[src/rtl/cp_remove_if.sv]
// Sample stream bundle for cp_remove: input sample handshake and output body-sample handshake.
// The slave modport is the cp_remove side; master is the surrounding environment.
interface cp_remove_if #(
  parameter int unsigned num_sz = 16
);
  localparam int unsigned SMP_W = 2 * num_sz;

  logic [SMP_W-1:0] in_data;
  logic             in_valid;
  logic             in_ready;
  logic [SMP_W-1:0] out_data;
  logic             out_valid;
  logic             out_ready;
  logic             out_last;

  modport slave (
    input  in_data, in_valid, out_ready,
    output in_ready, out_data, out_valid, out_last
  );

  modport master (
    output in_data, in_valid, out_ready,
    input  in_ready, out_data, out_valid, out_last
  );
endinterface

[src/rtl/cp_remove.sv]
// Receive-side cyclic prefix removal: drops Tg guard samples per OFDM symbol, forwards the nfft body.
// Optional symbol counter on sym_count is built only when CP_REMOVE_SYMCNT_EN is defined.
module cp_remove #(
  parameter int unsigned num_sz = 16,
  parameter int unsigned nfft   = 256
) (
  input  logic          clk,
  input  logic          reset,
  input  logic          load,
  input  logic [1:0]    param_tg,
  cp_remove_if.slave    bus,
  output logic [15:0]   sym_count
);
  localparam int unsigned SMP_W = 2 * num_sz;
  localparam int unsigned CNT_W = $clog2(nfft);
  localparam int unsigned TG_W  = $clog2(nfft / 4) + 1;

  typedef enum logic {S_PREFIX, S_BODY} state_t;

  state_t           r_state;
  logic [CNT_W-1:0] r_cnt;
  logic [1:0]       r_tg_pend;
  logic [TG_W-1:0]  r_tg_act;
  logic [SMP_W-1:0] r_out_data;
  logic             r_out_valid;
  logic             r_out_last;

  logic w_in_ready;
  logic w_in_fire;
  logic w_out_fire;
  logic w_tg_end;
  logic w_body_end;

  // Guard code to guard length: nfft/4 down to nfft/32.
  function automatic logic [TG_W-1:0] f_decode(input logic [1:0] code);
    return TG_W'((nfft / 4) >> code);
  endfunction

  // Prefix samples are always dropped, so only the body phase waits on the output stage.
  assign w_in_ready = (r_state == S_PREFIX) | ~r_out_valid | bus.out_ready;
  assign w_in_fire  = bus.in_valid & w_in_ready;
  assign w_out_fire = r_out_valid & bus.out_ready;
  assign w_tg_end   = (r_cnt == (CNT_W'(r_tg_act) - CNT_W'(1)));
  assign w_body_end = (r_cnt == CNT_W'(nfft - 1));

  always_ff @(posedge clk) begin
    if (reset) begin
      r_state     <= S_PREFIX;
      r_cnt       <= '0;
      r_tg_pend   <= param_tg;
      r_tg_act    <= f_decode(param_tg);
      r_out_data  <= '0;
      r_out_valid <= 1'b0;
      r_out_last  <= 1'b0;
    end else begin
      if (load) begin
        r_tg_pend <= param_tg;
      end
      if (w_out_fire) begin
        r_out_valid <= 1'b0;
      end
      if (w_in_fire) begin
        unique case (r_state)
          S_PREFIX: begin
            if (w_tg_end) begin
              r_cnt   <= '0;
              r_state <= S_BODY;
            end else begin
              r_cnt <= r_cnt + CNT_W'(1);
            end
          end
          S_BODY: begin
            r_out_data  <= bus.in_data;
            r_out_valid <= 1'b1;
            r_out_last  <= w_body_end;
            if (w_body_end) begin
              r_cnt    <= '0;
              r_state  <= S_PREFIX;
              // A load coinciding with the last body sample already counts for the next symbol.
              r_tg_act <= f_decode(load ? param_tg : r_tg_pend);
            end else begin
              r_cnt <= r_cnt + CNT_W'(1);
            end
          end
        endcase
      end
    end
  end

  assign bus.in_ready  = w_in_ready;
  assign bus.out_data  = r_out_data;
  assign bus.out_valid = r_out_valid;
  assign bus.out_last  = r_out_last;

`ifdef CP_REMOVE_SYMCNT_EN
  logic [15:0] r_sym_count;

  // Completed symbols, counted when the final body sample leaves the block.
  always_ff @(posedge clk) begin
    if (reset) begin
      r_sym_count <= '0;
    end else if (w_out_fire & r_out_last) begin
      r_sym_count <= r_sym_count + 16'd1;
    end
  end

  assign sym_count = r_sym_count;
`else
  assign sym_count = '0;
`endif

endmodule

[src/flat_wrapper.sv]
// flat-port wrapper written by rule: the top's interface ports become plain ports
module cp_remove_flat 
#(
  parameter int unsigned num_sz = 16,
  parameter int unsigned nfft   = 256
)
  (clk, reset, load, param_tg, sym_count, bus_in_data, bus_in_valid, bus_out_ready, bus_in_ready, bus_out_data, bus_out_valid, bus_out_last);
  cp_remove_if #(.num_sz(num_sz)) bus_i ();
  input  logic clk;
  input  logic reset;
  input  logic load;
  input  logic [1:0] param_tg;
  output logic [15:0] sym_count;
  input wire logic [$bits(bus_i.in_data)-1:0] bus_in_data;
  input wire logic [$bits(bus_i.in_valid)-1:0] bus_in_valid;
  input wire logic [$bits(bus_i.out_ready)-1:0] bus_out_ready;
  output wire logic [$bits(bus_i.in_ready)-1:0] bus_in_ready;
  output wire logic [$bits(bus_i.out_data)-1:0] bus_out_data;
  output wire logic [$bits(bus_i.out_valid)-1:0] bus_out_valid;
  output wire logic [$bits(bus_i.out_last)-1:0] bus_out_last;
  assign bus_i.in_data = bus_in_data;
  assign bus_i.in_valid = bus_in_valid;
  assign bus_i.out_ready = bus_out_ready;
  assign bus_in_ready = bus_i.in_ready;
  assign bus_out_data = bus_i.out_data;
  assign bus_out_valid = bus_i.out_valid;
  assign bus_out_last = bus_i.out_last;
  cp_remove #(.num_sz(num_sz), .nfft(nfft)) u_core (.clk(clk), .reset(reset), .load(load), .param_tg(param_tg), .bus(bus_i), .sym_count(sym_count));
endmodule
[config.mk]
export PLATFORM = asap7
export DESIGN_NAME = cp_remove_flat
export DESIGN_NICKNAME = d
export VERILOG_FILES = /design/src/rtl/cp_remove_if.sv /design/src/rtl/cp_remove.sv /design/src/flat_wrapper.sv
export SDC_FILE = /design/constraint.sdc
export NUM_CORES = 1
export LEC_CHECK = 0
export BUFFER_PORTS_ARGS = -buffer_cell BUFx2_ASAP7_75t_R
export CORE_MARGIN = 0.5
export CORE_UTILIZATION = 46
export CORNER = BC
export DETAILED_ROUTE_END_ITERATION = 10
export GPL_TIMING_DRIVEN = 0
export PLACE_DENSITY_LB_ADDON = 0.05
export RECOVER_POWER = 100
export SLEW_MARGIN = 25
export SYNTH_ARGS = -nofsm -noshare
export SYNTH_HDL_FRONTEND = slang
export SYNTH_SLANG_ARGS = --single-unit
[constraint.sdc]
# times in ps, capacitances in fF
create_clock -name clk -period 190 [get_ports clk]
set_input_delay 0 -clock clk [delete_from_list [all_inputs] [get_ports clk]]
set_output_delay 0 -clock clk [all_outputs]
set_load 3 [all_outputs]
==> metrics list, run 1 <==
- The flow ran to the end, and the final reports show no timing, DRC or antenna violations.
- Effective utilization at floorplan: a little under half
* Grt ovf: 0
* Achievable Freq: ~5.4 GHz
- Once layout is complete, the utilization of the core stands at 71.1%.
- Worst slack at placement: -5.16 ps
- 0 antenna diodes ended up in the layout.
* Average detailed-routed wire length per instance: ~1.3 microns
- The die covers ~89 sq um.
* Number of rows created at floorplan: 31
* Unrepaired setup endpoints after global routing: true
- After detailed routing, the number of vias per cell comes to 5.32.
* Sequential fraction of the synthesis area: between 40% and 50%
- Total of fill cells in the finished design: between 300 and 400
- The region available for standard cell placement spans ~70 sq um.
- Across all layers, the routed design uses 2870 vias.
- Buf+Inv Stages, Crit Path: 1
- Counting flops with an async set or reset pin after synthesis yields a share of 0%.
* Iteration count of the initial detailed-routing pass: 3
- Standby leakage power: around 33 nW
* Post-DRT Antenna Nets: 0
* Area growth from synthesis to layout: 52.8%
* Hold Crit Endpoint: u_core.bus.out_data[14]$_SDFFE_PP0P_
* Largest net degree at the start of global routing: 15
- Post-route total power: approximately 710 uW
- Instance area after placement: roughly 40 sq um
- Detailed placement finished with a half-perimeter wire length of ~430 microns.
- The worst register-to-register path ends at u_core.r_cnt[6]$_SDFFE_PP0P_.
* Critical path origin: u_core.r_cnt[1]$_SDFFE_PP0P_
- In this run, placement finished with an instance count of roughly 410.
- Sequential cell area: 14.3 sq um
- Clock network latency to the later pin of the worst-skew pair: approximately 41 ps
- The critical path is of the flip-flop to flip-flop type.
- The startpoint identified for the worst hold timing path is bus_in_data[14].
- Data arrives at the worst endpoint at between 200 and 250 ps.
- Synthesized flop and latch total: 49
* Number of hold violations in the final report: 0
* Non-Filler Cell Area, Final: between 40 and 50 sq um
* Port Buf Inserts: 73
* Worst hold stages: 4
- The first global-routing pass estimated between 1000 and 1500 microns of wire.
* Vias in the first global route: between 2000 and 3000
- Remaining DRCs: 0
* Worst-case clock skew: between 4 and 5 ps
- Measured along the y axis, the die boundary spans 9.42 microns.
- Area fraction of the dominant cell type after synthesis: a little over two fifths
- Fin cells: between 500 and 600
- Maximum capacitance violations: 0
- In this run, distinct cell masters in the synthesized netlist total 28.
- Maximum fanout count along the critical path: 6
- Synth area leader: DFFHQNx1_ASAP7_75t_R
* Combined area of the multi-input logic cells: 13.9 sq um
* Relative slew slack: approximately 86%
* Ports: 90
* Cell at the slowest stage of the critical path: DFFHQNx1_ASAP7_75t_R
* Top area cells in the synthesized netlist: DFFHQNx1_ASAP7_75t_R, OA211x2_ASAP7_75t_R, NAND2x1_ASAP7_75t_R
* RePlAce Congestion: between 0.5 and 0.6
- Critical path, cell by cell: OR5x1 > OR4x2 > BUFx3 > XNOR2x2 > OA211x2
* Sum of routed wire length over all layers: 679 microns
* Worst min-delay path class: input port to flip-flop
- Setup slack on the worst flop-to-flop path: approximately 6 ps
- TritonCTS Buffers: 5
- The worst path in the final design needs a cycle of between 150 and 200 ps, including I/O delays and setup.
- Cells with a size suffix above 1 make up 60.8% of the layout.
- In this run the cell area of the synthesized design comes to ~33 sq um.
- The critical path crosses 5 cells after its start point.
- Counting cells, the worst reg-to-reg path comes to 5.
- Setup violations, final: 0
- At the pin with the least slew margin, the transition time is ~44 ps.
- Summed over all failing endpoints, the final setup total negative slack is 0 ps.
- The cell family contributing the most delay on the critical path is simple AND/OR/NAND/NOR gates.
* Post-Synthesis Cells: 263
* H-Tree Depth: 2
* Slowest stage delay, CP: roughly 46 ps
- Data on the critical path is required at its endpoint by 222 ps.
- Power per Cell Area: 14200 nW/um^2
- Post-synthesis area per instance: 0.124 sq um
* Total global routing track utilization: 9.60%
- Number of warning messages in the yosys log: 1
- After the first detailed-routing iteration, the DRC count stood at 42.
* Post-Route Hold Slack: 1.12 ps
- CTS saw approximately 50 sinks.
- Kind of capture point of the worst setup path: flip-flop
- Number of nets in the final layout: a little over 500
- The startpoint identified for the worst register-to-register timing path is u_core.r_cnt[1]$_SDFFE_PP0P_.
- Most common flop cell mapped by yosys: DFFHQNx1_ASAP7_75t_R
- After layout, the worst path uses 96.8% of the clock period.
- The max-slew violation count was 0.
- Maximum buffer depth of the clock tree: 2
- After clock tree synthesis, the clock-pin slew on the worst setup and hold paths is 33 ps.
- Setup slack after layout: 6.01 ps
* Type of origin of the critical path: flip-flop
- Peak supply drop: between 3000 and 4000 uV
* Clk root buf: BUFx2_ASAP7_75t_R
- Clock tree from TritonCTS: done
- Die span in x: about 9.4 microns
## synthesized netlist by cell type (all sizes together) (5+ instances only)
| library cell | instances |
|---|---|
| INV | 53 |
| DFFHQN | 49 |
| OA211 | 36 |
| NAND2 | 34 |
| BUF | 28 |
| AND3 | 8 |
| OR3 | 8 |
| AO21 | 6 |
| NOR2 | 6 |
| XNOR2 | 6 |
| AND2 | 5 |
| OA21 | 5 |
## area by class of cell
class | instances | share of cell area [%]
inverters | 53 | 4.68
multi-input cells | 132 | 27.8
flip-flops and latches | 49 | 28.7
tie cells | 16 | 1.41
plain buffers | 28 | 4.16
repair buffers | 191 | 28.3
well taps | 62 | 3.63
clock buffers | 7 | 1.11
clock inverters | 1 | 0.146
## report_power, final
group | total (mW) | internal, mW | switching, mW
Sequential | 0.401 | 0.394 | 0.00644
Combinational | 0.125 | 0.0754 | 0.0495
Clock | 0.182 | 0.0583 | 0.124
Total | 0.708 | 0.528 | 0.180
## how the worst max path moves through the flow
stage,endpoint,slack (ps)
2_1_floorplan,u_core.r_tg_act[5]$_SDFFCE_PP0P_,5
3_3_place_gp,u_core.r_tg_act[4]$_SDFFCE_PN0P_,-5
3_5_place_dp,u_core.r_tg_act[5]$_SDFFCE_PP0P_,-5
4_1_cts,u_core.r_tg_act[5]$_SDFFCE_PP0P_,0.9
5_1_grt,u_core.bus.out_data[5]$_SDFFE_PP0P_,-1
6_report,u_core.r_cnt[6]$_SDFFE_PP0P_,6
## sequential cells by signal (all words and copies together), names as in the netlist
| signal | flops |
|---|---|
| u_core.r_tg_act | 4 |
| u_core.bus.out_last | 1 |
| u_core.bus.out_data | 32 |
| u_core.bus.out_valid | 1 |
| u_core.r_state | 1 |
| u_core.r_cnt | 8 |
| u_core.r_tg_pend | 2 |
## tightest hold or removal path, delay by kind of cell
kind,cells,cell delay (ps)
AOI/OAI and AO/OA,1,21
buffers and inverters,3,35
## what timing repair did
item                                    CTS  global route
setup buffers                             2            11
endpoints found under the setup margin   14            17
endpoints found under the hold margin    41             5
resized for setup                         0             1
pin swaps                                 2             0
cloned                                    0             0
hold buffers                            100             5
## kinds of logic after synthesis
family	after synthesis	synth area share, %
flops	49	43.8
buf+inv	81	13.5
simple gates	72	20.2
xor+xnor	6	2.95
compound gates	54	19.4
other cells	1	0.134
## layout by cell type, fill, tap and decap left out, types with 2 or more instances in the layout
cell                  synthesis  layout
OR5x1_ASAP7_75t_R             2       2
AND4x1_ASAP7_75t_R            2       2
AND2x2_ASAP7_75t_R            5       5
XNOR2x2_ASAP7_75t_R           6       6
BUFx2_ASAP7_75t_R            26     210
OA21x2_ASAP7_75t_R            5       5
OA211x2_ASAP7_75t_R          36      36
TIELOx1_ASAP7_75t_R           1      16
OR3x1_ASAP7_75t_R             8       8
AND3x1_ASAP7_75t_R            8       8
NOR2x1_ASAP7_75t_R            6       6
AO21x1_ASAP7_75t_R            2       2
OAI21x1_ASAP7_75t_R           2       2
AO21x2_ASAP7_75t_R            4       4
DFFHQNx1_ASAP7_75t_R         49      48
BUFx3_ASAP7_75t_R             2      15
OR2x2_ASAP7_75t_R             3       3
NAND2x1_ASAP7_75t_R          34      34
INVx1_ASAP7_75t_R            52      52
AOI21x1_ASAP7_75t_R           2       2
## layer usage
layer	wire length (microns)	GRT usage, %	up-vias	share of wire (%)
M1	-	-	1242	-
M2	251	19.9	1427	37
M3	349	20.7	144	51
M4	49	2.48	57	7.2
M5	29	3.16	0	4.3
M6	0	0	0	0
M7	0	0	-	0
Note: power is estimated with default switching activity, not from simulation.
==> run 2, diff against run 1 <==
--- a/config.mk
+++ b/config.mk
@@ -5,7 +5,7 @@
 export SDC_FILE = /design/constraint.sdc
 export NUM_CORES = 1
 export LEC_CHECK = 0
-export BUFFER_PORTS_ARGS = -buffer_cell BUFx2_ASAP7_75t_R
+export BUFFER_PORTS_ARGS = -buffer_cell BUFx4_ASAP7_75t_R
 export CORE_MARGIN = 0.5
 export CORE_UTILIZATION = 46
 export CORNER = BC
==> metrics list, run 2 (synthesized netlist as in run 1, its figures left out) <==
- The run finished with clean final reports.
* DRC violation total after the first TritonRoute iteration: 25
- Total global routing track utilization: under 10%
* M2 layer usage reported by global route: between 20% and 30%
- Largest register FFs: 32
- Summing all placed instances gives a cell area of 42.5 sq um.
- Maximum buffer depth of the clock tree: 2
- In the global route stage, M3 resource usage came out at between 10% and 20%.
- The routed layout has 2746 vias.
- Total number of clock tree sinks: about 50
- Post-Route Hold Slack: about 2.3 ps
- Of the cells placed in the final design, the portion with a size suffix greater than 1 is 57.0%.
- Buffers inserted during clock tree synthesis total 5.
- Ports: 90
- Of all nets on the critical path, the largest fanout is 6.
* Most frequent cells in the layout: BUFx2_ASAP7_75t_R, BUFx4_ASAP7_75t_R, INVx1_ASAP7_75t_R
- The area growth from synthesis to layout is 50.2%.
* Vias in the first global route: ~2600
- Setup violations, final: 0
* Worst min-delay path class: input port to flip-flop
- Grt ovf: 0
* Category of the critical setup timing path: flip-flop to flip-flop
- Non-Filler Cell Area, Final: between 40 and 50 sq um
- Port Buf Inserts: 73
* Worst endpoint required time: between 200 and 250 ps
* Global routing M4 resource utilization: under 10%
- Total of fill cells in the finished design: between 300 and 400
* Number of rows created at floorplan: 31
* Clock network latency to the later pin of the worst-skew pair: just over 40 ps
- For the pin with the worst max-slew slack, the measured transition is 44.0 ps.
- The net count of the finished layout is 476.
- Entering global routing, the biggest net connects 14 pins.
* Grt peak-use layer: M2
- Clock period minus worst slack: ~180 ps
- Routability-driven placement finished with a final weighted congestion of roughly 0.50.
- Prior to clock tree synthesis, the placed netlist has a worst setup slack of -4.63 ps.
* Std-Cell Core Area: 70.1 sq um
- Wire length of the first global-routing pass: roughly 1100 microns
- The root buffer cell chosen for the clock tree is BUFx2_ASAP7_75t_R.
- For this run, the detailed router's first-pass iteration total came to 2.
* Type of origin of the critical path: flip-flop
- Area of the die: ~89 sq um
* Number of hold violations in the final report: 0
- Data arrival at the endpoint of the critical path: about 220 ps
- Overall die height: between 9 and 10 microns
* Maximum capacitance violations: 0
* Most common library cell in the layout ignoring fill and taps: BUFx2_ASAP7_75t_R
* Clock transition at path regs: between 30 and 40 ps
- Worst-case clock skew: 3.53 ps
* Effective utilization at floorplan: 46.5%
- Peak supply drop: approximately 3500 uV
- Detailed placement finished with a half-perimeter wire length of 430 microns.
- Dividing total power by cell area gives a power density of around 14000 nW/um^2.
* Vias per std cell: between 5 and 6
- After routing, the total negative slack on setup checks comes to 0 ps.
- Standby leakage power: about 32 nW
- Derived from the worst setup path, the maximum achievable clock frequency is approximately 5.5 GHz.
- The worst pin sits at a relative slew slack of between 80 and 90%.
- Unrepaired setup endpoints after global routing: false
* Post-route total power: 701 uW
- Clock tree from TritonCTS: done
- Sum of routed wire length over all layers: around 640 microns
- Setup slack after layout: roughly 7 ps
- 0 antenna diodes ended up in the layout.
- Number of max-slew violations in the final report: 0
- Kind of capture point of the worst setup path: flip-flop
* Average detailed-routed wire length per instance: ~1.3 microns
* Share of the clock period used by the worst path after layout: 96.3%
- H-Tree Depth: 2
* Post-DRT Antenna Nets: 0
* Die span in x: around 9.4 microns
- Remaining DRCs: 0
-- run 2: cell types whose count changed in the layout (fill, tap and decap cells not counted), sizes merged --
cell  change
BUF      -39
INV       -1
-- run 2: critical path: stages, from the launching register on --
cell	delay, ps
DFFHQNx1_ASAP7_75t_R	43
OR5x1_ASAP7_75t_R	34
OR4x2_ASAP7_75t_R	42
OAI21x1_ASAP7_75t_R	22
AND3x1_ASAP7_75t_R	21
AO21x2_ASAP7_75t_R	12
-- run 2: power by group --
group          switching, mW  total, mW  leakage [nW]  internal [mW]
Combinational         0.0474      0.126          24.1         0.0789
Clock                  0.119      0.175         0.348         0.0553
Sequential           0.00629      0.400          8.04          0.394
-- run 2: cell type report --
cell class              instances  area, sq um  share of cell area, %
plain buffers                  28         2.10                   4.29
clock buffers                   7        0.554                   1.13
inverters                      53         2.33                   4.77
multi-input cells             132         13.9                   28.3
flip-flops and latches         49         14.3                   29.2
well taps                      62         1.81                   3.69
tie cells                      16        0.700                   1.43
repair buffers                152         13.3                   27.2
-- run 2: metal layers --
layer	part of all wire (%)	vias to the layer above	wire, microns
M5	5.0	0	32
M7	0	-	0
M2	40	1379	256
M6	0	0	0
M3	47	147	300
M1	-	1163	-
M4	8.1	57	52
-- run 2: path summary, 6_finish.rpt --
kind	startpoint	end	slack, ps	cells past startpoint
max	u_core.r_cnt[1]$_SDFFE_PP0P_	u_core.r_tg_act[4]$_SDFFCE_PN0P_	7	5
min	load	u_core.r_tg_pend[1]$_DFF_P_	2	4
max reg2reg	u_core.r_cnt[1]$_SDFFE_PP0P_	u_core.r_tg_act[4]$_SDFFCE_PN0P_	7	5
min reg2reg	u_core.r_tg_pend[1]$_DFF_P_	u_core.r_tg_pend[1]$_DFF_P_	52	3
-- run 2: metrics by stage --
| step | cells | util [%] |
|---|---|---|
| after floorplan | 278 | - |
| after global placement | 413 | 60.7 |
| after detailed placement | 413 | 60.7 |
| after CTS | 497 | 69.6 |
| after global routing | 499 | 69.8 |
| final | 499 | 69.8 |
-- run 2: what timing repair did --
action | 4_1_cts | 5_1_grt
hold buffers | 73 | 0
gates cloned | 0 | 0
setup endpoints to repair | 14 | 9
gates resized for setup | 0 | 1
hold endpoints to repair | 40 | 0
pin swaps | 0 | 1
setup buffers | 4 | 2
==> run 3, diff against run 2 <==
--- a/config.mk
+++ b/config.mk
@@ -10,7 +10,7 @@
 export CORE_UTILIZATION = 46
 export CORNER = BC
 export DETAILED_ROUTE_END_ITERATION = 10
-export GPL_TIMING_DRIVEN = 0
+export GPL_TIMING_DRIVEN = 1
 export PLACE_DENSITY_LB_ADDON = 0.05
 export RECOVER_POWER = 100
 export SLEW_MARGIN = 25
==> metrics list, run 3 (synthesized netlist as in run 1, its figures left out) <==
- The run finished with clean final reports.
* Number of rows created at floorplan: 31
- Clock tree synthesis found a total of between 40 and 50 sinks.
* Maximum buffer depth of the clock tree: 2
* Critical path, cell by cell: NOR3x1 > OR3x2 > BUFx6f > OA21x2 > NOR2x1 > BUFx2
- Clock skew on the completed layout was measured at approximately 3.7 ps.
- Post-DRT Antenna Nets: 0
- Routed vias: between 2000 and 3000
- In this run the worst hold path is classified as input port to flip-flop.
* Largest net degree at the start of global routing: 38
- The first global-routing pass estimated roughly 990 microns of wire.
- After the last flow step, the layout net total stands at between 400 and 500.
* Clock share of power: 31.4%
* Post-layout util: around two thirds
* Category of the critical setup timing path: flip-flop to flip-flop
* Standby leakage power: 31.2 nW
- Setup violations remaining at the end of the flow were counted as 0.
- Setup slack after layout: around 6.4 ps
- Data arrival at the endpoint of the critical path: around 220 ps
* Combinational share of power: between 15 and 20%
* HPWL after detailed placement: around 400 microns
- H-Tree Depth: 2
- Remaining DRCs: 0
- Switching power summed over all nets: between 150 and 200 uW
* M3 wire len: 274 microns
- Vias per std cell: 5.53
- The worst setup path is captured at a flip-flop.
- Post-route total power: between 700 and 800 uW
- Average detailed-routed wire length per instance: ~1.3 microns
- Clk root buf: BUFx2_ASAP7_75t_R
- In this run, the number of DRC markers left after iteration 0 of detailed routing was 16.
* Number of max-slew violations in the final report: 0
* Number of hold violations in the final report: 0
- Global routing finished with a remaining overflow of 0.
- At the end of routability-driven placement, the weighted congestion stood at around 0.49.
- Power per Cell Area: 15900 nW/um^2
- Setup repair after global routing left no endpoint under its margin.
- Clock network latency to the later pin of the worst-skew pair: 41 ps
- Maximum fanout count along the critical path: 37
- TritonCTS Buffers: 5
- Area growth from synthesis to layout: 46.1%
- # diodes: 0
- Share of power burned in registers: between 50 and 60%
- Clock-pin slew was measured on the worst setup and hold paths at between 30 and 40 ps.
* Relative slew slack: about 82%
- For the finished layout, the period the worst path requires is roughly 180 ps.
- The internal portion of the total power is between 500 and 600 uW.
- In this run the tool buffered the top-level ports with 73 buffer cells.
* Proportion of total power due to net switching: 23.1%
* Post-CTS setup buffer count: 0
- Peak supply drop: a little under 4000 uV
- The floorplan step defined a die boundary enclosing 88.7 sq um.
* Sum of routed wire segments on M2: approximately 240 microns
- STA classifies the critical path startpoint as a flip-flop.
* Largest register FFs: 32
- Die span in x: roughly 9.4 microns
* Worst slack at placement: roughly 1.4 ps
- Effective utilization at floorplan: 46.5%
- Most common library cell in the layout ignoring fill and taps: BUFx2_ASAP7_75t_R
- Ports: 90
- Total of fill cells in the finished design: approximately 400
- Of the cells placed in the final design, the portion with a size suffix greater than 1 is 54.8%.
* Routed length on M4: between 50 and 60 microns
* Maximum capacitance violations: 0
* Total global routing track utilization: under 10%
- After detailed routing, the total wire length is about 600 microns.
- Data on the critical path is required at its endpoint by 224 ps.
- Share of the clock period used by the worst path after layout: between 90% and 100%
- After floorplanning, the core was sized to cover around 70 sq um.
- The first detailed-routing pass ran for 2 iterations.
* Overall die height: 9.42 microns
- In this run, post-CTS repair resized a total of 0 instances.
- On the critical path, the stage with the largest delay is an instance of DFFHQNx1_ASAP7_75t_R.
* Slew at the pin closest to its max-slew limit: ~56 ps
- TritonCTS built the clock tree.
- Setup total negative slack on the finished layout was measured at 0 ps.
* Slowest stage delay, CP: around 53 ps
- Achievable Freq: 5.45 GHz
- On the final layout, the worst hold slack is about 0.61 ps.
- Most frequent cells in the layout: BUFx2_ASAP7_75t_R, BUFx4_ASAP7_75t_R, INVx1_ASAP7_75t_R
- Vias in the first global route: 2493
run 3: final timing paths:
check,start,end,slack (ps),cells past startpoint
worst max-delay path,u_core.r_state$_SDFFE_PP0P_,u_core.bus.out_valid$_SDFF_PP0_,6,6
worst min-delay path,load,u_core.r_tg_pend[1]$_DFF_P_,0.6,4
worst max register to register,u_core.r_state$_SDFFE_PP0P_,u_core.bus.out_valid$_SDFF_PP0_,6,6
worst min register to register,u_core.r_tg_pend[1]$_DFF_P_,u_core.r_tg_pend[1]$_DFF_P_,52,3
run 3: repair_timing:
| action | 4_1_cts | 5_1_grt |
|---|---|---|
| endpoints found under the setup margin | 0 | 1 |
| hold buffers | 73 | 0 |
| endpoints found under the hold margin | 40 | 0 |
run 3: power by group through the flow:
stage | sequential, mW | combinational (mW) | clock [mW]
CTS | 0.401 | 0.118 | 0.241
finish | 0.401 | 0.118 | 0.237
global placement | 0.416 | 0.0855 | 0
global route | 0.401 | 0.123 | 0.250
detailed placement | 0.416 | 0.0852 | 0
floorplan | 0.415 | 0.0587 | 0
run 3: stage by stage:
step | cells | area, sq um
after detailed placement | 395 | 41.4
final | 476 | 47.6
after CTS | 476 | 47.7
after floorplan | 278 | 33.2
after global routing | 476 | 47.6
after global placement | 395 | 41.4
run 3: area by class of cell:
| type | instances | area [sq um] | area share [%] |
|---|---|---|---|
| tie | 16 | 0.700 | 1.47 |
| sequential | 49 | 14.3 | 30.0 |
| inverter | 53 | 2.33 | 4.90 |
| multi-input combinational | 132 | 13.9 | 29.1 |
| clock buffer | 8 | 0.904 | 1.90 |
| timing repair buffer | 156 | 13.7 | 28.8 |
| tap | 62 | 1.81 | 3.80 |
run 3: critical path, delay by kind of cell, from the launching register on:
| family | cells | cell delay (ps) |
|---|---|---|
| and+or+nand+nor | 3 | 59 |
| DFF | 1 | 53 |
| buffers and inverters | 2 | 37 |
| AOI/OAI and AO/OA | 1 | 22 |
run 3: per-layer routing:
metal / share of wire, % / up-vias / global-route usage (%)
M7: 0 / - / 0
M6: 0 / 0 / 0
M5: 5.2 / 0 / 3.30
M4: 8.7 / 54 / 2.76
M3: 46 / 150 / 16.0
M2: 40 / 1314 / 19.5
M1: - / 1116 / -
